**src/rtl/stepdown_gate_seq.sv**
```systemverilog
// Non-overlap gate sequencer for the stepdown core: dead-time insertion,
// leading-edge blanking of the overcurrent comparator and fault auto-retry.
module stepdown_gate_seq #(
  parameter int DEAD_W  = 4,
  parameter int BLANK_W = 4,
  parameter int RETRY_W = 8
) (
  input  logic               CELCLK,
  input  logic               CELRSTN,
  input  logic               CELV,
  input  logic               CELG,
  input  logic               SUB,
  input  logic               en,
  input  logic               pwm,
  input  logic               ocp,
  input  logic [DEAD_W-1:0]  dead,
  input  logic [BLANK_W-1:0] blank,
  input  logic [RETRY_W-1:0] retry,
  output logic               hs,
  output logic               ls,
  output logic               fault,
  output logic [2:0]         state,
  output logic [7:0]         fault_cnt
);

  localparam int MAX_DB = (DEAD_W > BLANK_W) ? DEAD_W : BLANK_W;
  localparam int CNT_W  = (MAX_DB > RETRY_W) ? MAX_DB : RETRY_W;

  typedef enum logic [2:0] {
    S_OFF      = 3'd0,
    S_DT_TO_HS = 3'd1,
    S_HS_ON    = 3'd2,
    S_DT_TO_LS = 3'd3,
    S_LS_ON    = 3'd4,
    S_FAULT    = 3'd5
  } state_t;

  state_t           cur;
  state_t           nxt;
  logic [CNT_W-1:0] cnt;
  logic [CNT_W-1:0] len;
  logic [CNT_W-1:0] dead_eff;
  logic [CNT_W-1:0] retry_ext;
  logic [CNT_W:0]   cnt_plus;
  logic [CNT_W:0]   blank_wide;
  logic             dwell_done;
  logic             blank_done;
  logic             unused_supply;

  assign unused_supply = CELV ^ CELG ^ SUB;

  assign dead_eff   = (dead == '0) ? CNT_W'(1) : CNT_W'(dead);
  assign retry_ext  = CNT_W'(retry);
  assign dwell_done = (cnt == (len - CNT_W'(1)));

  // cnt_plus is the number of HS_ON cycles completed at the sampling edge
  assign cnt_plus   = {1'b0, cnt} + (CNT_W + 1)'(1);
  assign blank_wide = {1'b0, CNT_W'(blank)};
  assign blank_done = (cnt_plus >= blank_wide);

  always_comb begin
    nxt = cur;
    if (!en) begin
      nxt = S_OFF;
    end else begin
      case (cur)
        S_OFF:      nxt = S_DT_TO_LS;
        S_DT_TO_HS: if (dwell_done) nxt = S_HS_ON;
        S_DT_TO_LS: if (dwell_done) nxt = S_LS_ON;
        S_HS_ON: begin
          if (blank_done && ocp) nxt = S_FAULT;
          else if (!pwm)         nxt = S_DT_TO_LS;
        end
        S_LS_ON:    if (pwm) nxt = S_DT_TO_HS;
        // a zero retry length latches the fault until en drops
        S_FAULT:    if ((len != '0) && dwell_done) nxt = S_OFF;
        default:    nxt = S_OFF;
      endcase
    end
  end

  always_ff @(posedge CELCLK or negedge CELRSTN) begin
    if (!CELRSTN) begin
      cur <= S_OFF;
    end else begin
      cur <= nxt;
    end
  end

  always_ff @(posedge CELCLK or negedge CELRSTN) begin
    if (!CELRSTN) begin
      cnt       <= '0;
      len       <= '0;
      fault_cnt <= 8'd0;
      hs        <= 1'b0;
      ls        <= 1'b0;
      fault     <= 1'b0;
    end else begin
      if (nxt != cur) begin
        cnt <= '0;
        if ((nxt == S_DT_TO_HS) || (nxt == S_DT_TO_LS)) begin
          len <= dead_eff;
        end else if (nxt == S_FAULT) begin
          len <= retry_ext;
        end
      end else if (cnt != '1) begin
        cnt <= cnt + CNT_W'(1);
      end
      if ((nxt == S_FAULT) && (cur != S_FAULT) && (fault_cnt != 8'hFF)) begin
        fault_cnt <= fault_cnt + 8'd1;
      end
      hs    <= (nxt == S_HS_ON);
      ls    <= (nxt == S_LS_ON);
      fault <= (nxt == S_FAULT);
    end
  end

  assign state = cur;

endmodule

```
**config.mk**
```make
export PLATFORM = asap7
export DESIGN_NAME = stepdown_gate_seq
export DESIGN_NICKNAME = d
export VERILOG_FILES = /design/src/rtl/stepdown_gate_seq.sv
export SDC_FILE = /design/constraint.sdc
export NUM_CORES = 1
export LEC_CHECK = 0
export BUFFER_PORTS_ARGS = -buffer_cell BUFx2_ASAP7_75t_R
export CORE_ASPECT_RATIO = 0.7
export CORE_MARGIN = 1.5
export CORE_UTILIZATION = 57
export CORNER = TC
export DETAILED_ROUTE_END_ITERATION = 8
export GPL_TIMING_DRIVEN = 0
export HOLD_SLACK_MARGIN = 8.0
export PLACE_DENSITY = 0.9
export SLEW_MARGIN = 15
export SYNTH_ARGS = -nofsm -noshare
export SYNTH_HDL_FRONTEND = slang
export SYNTH_SLANG_ARGS = --single-unit
```
**constraint.sdc**
```tcl
# times in ps, capacitances in fF
create_clock -name CELCLK -period 570 [get_ports CELCLK]
set_input_delay 114 -clock CELCLK [delete_from_list [all_inputs] [get_ports CELCLK]]
set_output_delay 114 -clock CELCLK [all_outputs]
set_load 1 [all_outputs]
```
After elaboration in Yosys (flattened, before gate mapping)
Index checks and enable logic that the tools add are counted.

Add/sub/neg operators: 4. Multiply operators: 0. Div/mod/pow operators: 0. Magnitude comparators: 1. Equality and inequality tests: 15. Shift operators: 0. Mux-type cells: 13. Bitwise gates (word level): 0. Reduce and logical (&&, ||, !) cells: 11.

Operators with widths (number): 8-bit two-way mux (4); 3-bit two-way mux (7); 3-bit case mux with 6 select lines (1); 8-bit by 1-bit adder with 8-bit output (second input constant) (2); 8-bit != test (second input constant) (2); 3-bit by 2-bit equality test with 1-bit output (second input constant) (4); 3-bit equality test (second input constant) (4); 8-bit by 1-bit adder with 9-bit output (second input constant) (1); 9-bit by 4-bit greater-or-equal comparator with 1-bit output (1); 8-bit equality test (1); 8-bit nonzero test (1); 8-bit by 1-bit subtractor with 8-bit output (second input constant) (1); 3-bit by 1-bit equality test with 1-bit output (second input constant) (2); 1-bit logical AND (4); 4-bit zero test (1); 4-bit two-way mux (1); 2-bit nonzero test (2); 3-bit zero test (1); 3-bit != test (1); 3-bit != test (second input constant) (1); 2-bit AND reduction (1); 1-bit logical OR (1).

Register bits after elaboration: 30. Bits in latches: 0. RAM bits: 0. ROM bits: 0. Bits of input ports: 24. Logic and storage cells: 51. Memories kept: 0.

Longest topological paths before layout
Gate-level depths: netlist of run 1.

Depth in word-level cells: 10. Depth in mapped cells: 10. Gate-level depth less buffers: 8.

Worst setup path after synthesis of run 1
Ideal clock, no wire load.

Path kind: register to register. Start: reg len[2]. End: reg cnt[1]. Library setup time: 21.8 ps. Data arrival time: 392.8 ps. Slack: 155.4 ps. Stages on the path, launching flop included: 10. Path buffers: 1. Clock period less this slack: 414.6 ps. Path through: DFFASRHQNx1 > AND4x2 > XNOR2x2 > AO221x1 > OR4x1 > AO21x2 > OA21x2 > BUFx6f > XNOR2x2 > AND4x2.

Cells in the longest elaborated chain, start to end: 8.

RTL lines: start: declaration (RTL line 41) `logic [CNT_W-1:0] len;`; start signal: assignment (RTL line 104) `len <= retry_ext;`; 8-bit by 1-bit subtractor with 8-bit output (RTL line 54) `assign dwell_done = (cnt == (len - CNT_W'(1)));`; 8-bit equality test (RTL line 54); 1-bit logical AND (RTL line 76) `S_FAULT: if ((len != '0) && dwell_done) nxt = S_OFF;`; 3-bit two-way mux (RTL line 76); 3-bit case mux with 6 select lines * (RTL line 66) `case (cur)`; 3-bit two-way mux * (RTL line 63) `if (!en) begin`; named net nxt[2] (RTL line 39) `state_t nxt;`; 3-bit != test * (RTL line 99) `if (nxt != cur) begin`; 8-bit two-way mux or 2-bit nonzero test (tied branches); end signal: assignment (RTL line 107) `cnt <= cnt + CNT_W'(1);`; end: declaration (RTL line 40) `logic [CNT_W-1:0] cnt;`.

Mark *: on every way through the listed nets, which the timed path passes. The rest lies on a longest branch. A chain may end at the register's enable or synchronous reset.

Final worst setup path of run 1
Start: reg len[2]. End: reg cnt[4].

Same word-level chain as after synthesis.

==> results.toml, run 1 <==
[min_path]
hp-start = "fault_cnt[7]"
hp-class = "reg2reg"
hold-path-endpoint = "fault_cnt[7]"
min_path_cells = 1

[floorplanning]
ios = 38
core-area_sq_um = 52.0
initial_core_util_pct = 59.1
rows = 22
fp.dieH_um = 9.14
die_x_um = 11.8
die_area_sq_um = 108

[sta]
hold_violations = 0
max_slew_margin_pct = 56.6
rsz0062_at_grt = "no"
final.period_utilization_pct = 77.9
tightest_slew_ps = 139
slew_viol_final = 0
timing.hold.ws_ps = 62.0
fin_setup_tns_ps = 0
finalSetupViolations = 0
skew_ps = 5.21
period_needed_ps = 444
clock.fmax_mhz = 2250

[clocking]
cts_resized = 0
cts_made_buffers = 5
cts-htree-levels = 2
cts_max_path_buffers = 2
cts_setup_buffers = 0
cts_root_buf = "BUFx2"
tritoncts = "built"
insertion_delay_ps = 50
ctsHoldBuffers = 0
clock_sink_count = 30
cts.clk_slew.worst_paths_ps = 31

[worst_setup_path]
cp-end-kind = "register"
critPathRequiredTime_ps = 602
crit_chain = "AND4x2 > XNOR2x2 > AO221x1 > OR4x1 > AO21x2 > OA21x2 > BUFx6f > XNOR2x2 > AND4x2"
critical-path-max-stage-delay_ps = 87
worstPathMaxFanout = 8
r2r-end = "cnt[4]"
r2r_cells = 9
crit_family = "simple AND/OR/NAND/NOR gates"
r2r_start = "len[2]"
startpoint = "len[2]"
crit_buf_inv = 1
startpoint_type = "register"
slowest_stage = "DFFASRHQNx1"
crit_arrival_ps = 476
crit_type = "reg2reg"
reg2reg_slack_ps = 126

[synth]
yosysWarnings = 1
synth_area_leaders = "DFFASRHQNx1, XNOR2x2, INVx1"
synth_top_area_share_pct = 37.0
ys_types = 38
ys_ff_latch = 30
syn_inst = 225
async_flop_share_pct = 100
ys_seq_area_share_pct = 37.0
yosysTopAreaCell = "DFFASRHQNx1"
syn_avg_cell_area_sq_um = 0.136
synth_flop_cell = "DFFASRHQNx1"
netlist_area_sq_um = 30.7

[run]
maxCapViolCount = 0

[layout]
final_common_cell = "BUFx2"
n_antenna_cell = 0
final_cell_mix = "BUFx2, INVx1, DFFASRHQNx1, TIEHIx1, OR3x1"
nFillCells = 267
area_growth_pct = 18.8
layout-drive-gt1-share_pct = 41.0
fin_nets = 318

[placement]
gp_congestion = 0.514
portBuffers = 33
hpwl_um = 465

[routing]
dr_total_vias = 2236
drt-wirelength-per-cell_um = 1.69
viasPerCell = 6.60
postRouteAntennaNets = 0
drtIter0Drc = 51
wirelength_um = 572
drcViolationCount = 0
drt_pass1_iterations = 3

[global_routing]
gr-total-overflow = 0
grt_start_max_net_pins = 31
track_usage_pct = 6.61
grt_pass1_wl_um = 951
grt_pass1_vias = 2090

[power]
power_density_nw_per_um2 = 5710
vdd_ir_drop_max_uv = 2280
p_leak_nw = 29.0

[run_status]
outcome = "complete, no violations"
-- layer usage --
layer | global-route usage (%) | up-vias | wire (um)
M1 | - | 875 | -
M2 | 15.7 | 1206 | 226
M3 | 12.1 | 132 | 263
M4 | 2.66 | 23 | 61
M5 | 2.08 | 0 | 20
M6 | 0 | 0 | 0
M7 | 0 | - | 0
-- per-stage QoR --
stage | instance area [sq um] | utilization (%) | total power [mW] | setup slack, ps | instances
after floorplan | 32.0 | - | 0.150 | 155 | 254
after CTS | 36.5 | 70.2 | 0.208 | 129 | 339
after detailed placement | 35.7 | 68.6 | 0.164 | 135 | 331
final | 36.5 | 70.2 | 0.208 | 126 | 339
after global placement | 35.7 | 68.6 | 0.163 | 139 | 331
after global routing | 36.5 | 70.2 | 0.215 | 117 | 339
-- how the worst max path moves through the flow --
| stage | end | cells past startpoint |
|---|---|---|
| global placement | cnt[4] | 9 |
| floorplan | cnt[1] | 9 |
| finish | cnt[4] | 9 |
| global route | cnt[4] | 9 |
| CTS | cnt[4] | 9 |
| detailed placement | cnt[4] | 9 |
-- area by class of cell --
cell class / count / area, sq um / area share [%]
tap: 44 / 1.28 / 3.52
multi-input combinational: 148 / 16.7 / 45.8
buffer: 10 / 0.991 / 2.72
tie: 30 / 1.31 / 3.60
clock buffer: 8 / 0.816 / 2.24
inverter: 36 / 1.59 / 4.36
sequential: 30 / 11.4 / 31.2
timing repair buffer: 33 / 2.41 / 6.59
-- registers in the layout, indices dropped and copies added, names as in the netlist --
signal	flops
state	3
fault_cnt	8
cnt	8
len	8
hs	1
ls	1
fault	1
-- cells by family after synthesis --
kind of cell	synth area share, %
and+or+nand+nor	25.2
buffers and inverters	8.40
other	0.142
AOI/OAI and AO/OA	20.2
DFF	37.0
xor gates and xnor gates	8.97
-- synthesized netlist by cell type, types with 2 or more instances --
master,count
OR2x2,8
AO21x1,13
AND2x2,12
DFFASRHQNx1,30
AND4x2,8
AND4x1,3
NOR2x1,6
AND5x2,2
NAND2x1,7
XNOR2x2,12
XNOR2x1,2
XOR2x2,3
OA22x2,2
AOI211x1,2
OAI22x1,2
OA21x2,6
OR5x1,2
OA211x2,10
INVx1,35
OR3x1,16
OAI21x1,7
BUFx6f,3
BUFx2,6
AO21x2,3
OR4x1,2
AND3x1,7
AOI21x1,4
NAND3x1,2
-- where the power goes --
part,internal [mW],switching [mW],leakage (nW)
clock,0.0238,0.0212,0.955
combinational,0.0485,0.0455,23.2
sequential,0.0578,0.0115,4.78
No activity file was read; power rests on OpenSTA's default activity.
==> inputs of run 2 (changes only) <==
- ABC_AREA: default -> 1
- CORE_UTILIZATION: 57 -> 59
- PLACE_DENSITY: 0.9 -> 0.91
- clock period: 570 -> 418 ps (I/O delays scaled with it)
==> results.toml, run 2 <==
[run_status]
outcome = "complete, no violations"

[layout]
area_growth_pct = 22.1
final_cell_count_no_fill = 451
layout-drive-gt1-share_pct = 34.2
utilization_pct = 76.0
final_cell_mix = "INVx1, BUFx2, NOR2x1, OAI21x1"
final_common_cell = "INVx1"
top_regs = "cnt: 8 flops, fault_cnt: 8 flops, len: 8 flops"
stdcell_area_sq_um = 47.9
fin_nets = 428
n_antenna_cell = 0

[placement]
portBuffers = 34
hpwl_um = 583
place_ws_ps = -20.1
gp_congestion = 0.520
place_inst = 417
postPlaceCellArea_sq_um = 44.4

[synth]
ys_types = 27
ys_seq_area_share_pct = 29.0
synth_flop_cell = "DFFASRHQNx1"
synth_top_area_share_pct = 29.0
netlist_area_sq_um = 39.2
netlist_top_cells_count = "INVx1, NOR2x1, OAI21x1"
yosysWarnings = 1
ys_ff_latch = 30
syn_inst = 306
yosysTopAreaCell = "DFFASRHQNx1"
yosys.cell_count.top_type = "INVx1"
syn_avg_cell_area_sq_um = 0.128
synth_area_leaders = "DFFASRHQNx1, OAI21x1, NOR2x1"
async_flop_share_pct = 100

[global_routing]
grt_start_max_net_pins = 31
grt_pass1_wl_um = 1180
use_m3_pct = 12.6
grtUsagem4_pct = 2.64
track_usage_pct = 7.12
gr-total-overflow = 0
grt_pass1_vias = 2493
m2_usage_pct = 17.9
top_usage_layer = "M2"

[clocking]
cts_root_buf = "BUFx2"
clock_sink_count = 30
tritoncts = "built"
cts_made_buffers = 5
insertion_delay_ps = 51
cts.clk_slew.worst_paths_ps = 29
cts-htree-levels = 2
cts_max_path_buffers = 2

[worst_setup_path]
critPathRequiredTime_ps = 455
crit_type = "reg2reg"
worstPathMaxFanout = 8
reg2reg_slack_ps = 6
crit_family = "simple AND/OR/NAND/NOR gates"
crit_arrival_ps = 450
crit_buf_inv = 4
slowest_stage = "DFFASRHQNx1"
critical-path-max-stage-delay_ps = 65
crit_chain = "BUFx12 > BUFx3 > XOR2x2 > NAND2x1 > NAND2x1 > OAI21x1 > NOR2x1 > NAND2x2 > NOR3x1 > OAI21x1 > NOR2x2 > BUFx6f > BUFx3 > AND3x1 > OAI21x1 > NAND2x1"
startpoint_type = "register"
cp-end-kind = "register"

[sta]
tightest_slew_ps = 135
final.period_utilization_pct = 98.7
finalWorstSetupSlack_ps = 5.64
slew_viol_final = 0
clock.fmax_mhz = 2430
hold_violations = 0
max_slew_margin_pct = 57.7
finalSetupViolations = 0
rsz0062_at_grt = "yes"
period_needed_ps = 412
skew_ps = 4.70
timing.hold.ws_ps = 49.9

[floorplanning]
fp.dieH_um = 9.82
die_area_sq_um = 125
initial_core_util_pct = 62.3
die_x_um = 12.7
rows = 24
core-area_sq_um = 63.0
ios = 38

[run]
maxCapViolCount = 0

[routing]
drt_pass1_iterations = 2
postRouteAntennaNets = 0
drcViolationCount = 0
drtIter0Drc = 52
drt-wirelength-per-cell_um = 1.70
viasPerCell = 6.38
dr_total_vias = 2877
wirelength_um = 765

[power]
power_density_nw_per_um2 = 12200
p_leak_nw = 37.1
vdd_ir_drop_max_uv = 5660

[min_path]
hp-class = "in2reg"
## run 2: cell types whose count changed after synthesis, moves of 13 or more
cell and delta:
NOR2x1 +31, AOI21x1 +14, NOR3x1 +13, OR3x1 -15
NAND2x1 +22, OAI21x1 +29
## run 2: cells by family (layout without fill, tap and decap cells)
| logic type | count (synthesis) | in the layout | synth area share (%) |
|---|---|---|---|
| and+or+nand+nor | 122 | 122 | 32.5 |
| AOI/OAI and AO/OA | 69 | 69 | 20.5 |
| buffers and inverters | 63 | 131 | 9.22 |
| DFF | 30 | 30 | 29.0 |
| xor gates and xnor gates | 21 | 21 | 8.66 |
| other | 1 | 30 | 0.111 |
## run 2: worst reg2reg max path: stages, from the launching register on
cell	delay [ps]
DFFASRHQNx1	65
BUFx12	32
BUFx3	23
XOR2x2	38
NAND2x1	12
NAND2x1	15
OAI21x1	15
NOR2x1	18
NAND2x2	17
NOR3x1	25
OAI21x1	23
NOR2x2	17
BUFx6f	20
BUFx3	25
AND3x1	32
OAI21x1	12
NAND2x1	11
## run 2: per-layer routing
metal  vias to the layer above  routed length (um)
M4                          22                 103
M1                        1116                   -
M5                           0                  19
M7                           -                   0
M3                         200                 355
M2                        1539                 286
M6                           0                   0
## run 2: power breakdown
part | leakage (nW) | switching (mW) | internal (mW) | total [mW]
Combinational | 31.9 | 0.232 | 0.188 | 0.420
Clock | 0.580 | 0.0284 | 0.0202 | 0.0486
Sequential | 4.71 | 0.0176 | 0.0968 | 0.114
Total | 37.1 | 0.278 | 0.305 | 0.583
## run 2: path summary, 6_finish.rpt
kind,from,to,depth (start not counted)
min,retry[3],len[3],3
min in group asynchronous,CELRSTN,fault_cnt[3],1
max in group asynchronous,CELRSTN,len[3],1
min reg2reg,len[5],len[5],1
max reg2reg,len[1],len[0],16
max,len[1],len[0],16
## run 2: per-stage QoR
stage               TNS (ps)  power, mW
floorplan                  0      0.426
global placement       -25.7      0.465
detailed placement     -87.5      0.472
CTS                        0      0.522
global route           -46.7      0.604
finish                     0      0.583
## run 2: cell type report
cell class | count | area, sq um
multi-input cells | 212 | 24.5
fillers | 314 | 15.1
flip-flops and latches | 30 | 11.4
repair buffers | 62 | 5.04
inverters | 52 | 2.39
well taps | 48 | 1.40
plain buffers | 11 | 1.33
tie cells | 30 | 1.31
clock buffers | 6 | 0.539
## run 2: timing repair
action,CTS,global route
cloned,0,1
setup endpoints to repair,11,23
setup buffers,2,25
gates resized for setup,2,10
pin swaps,1,15
hold buffers,0,0
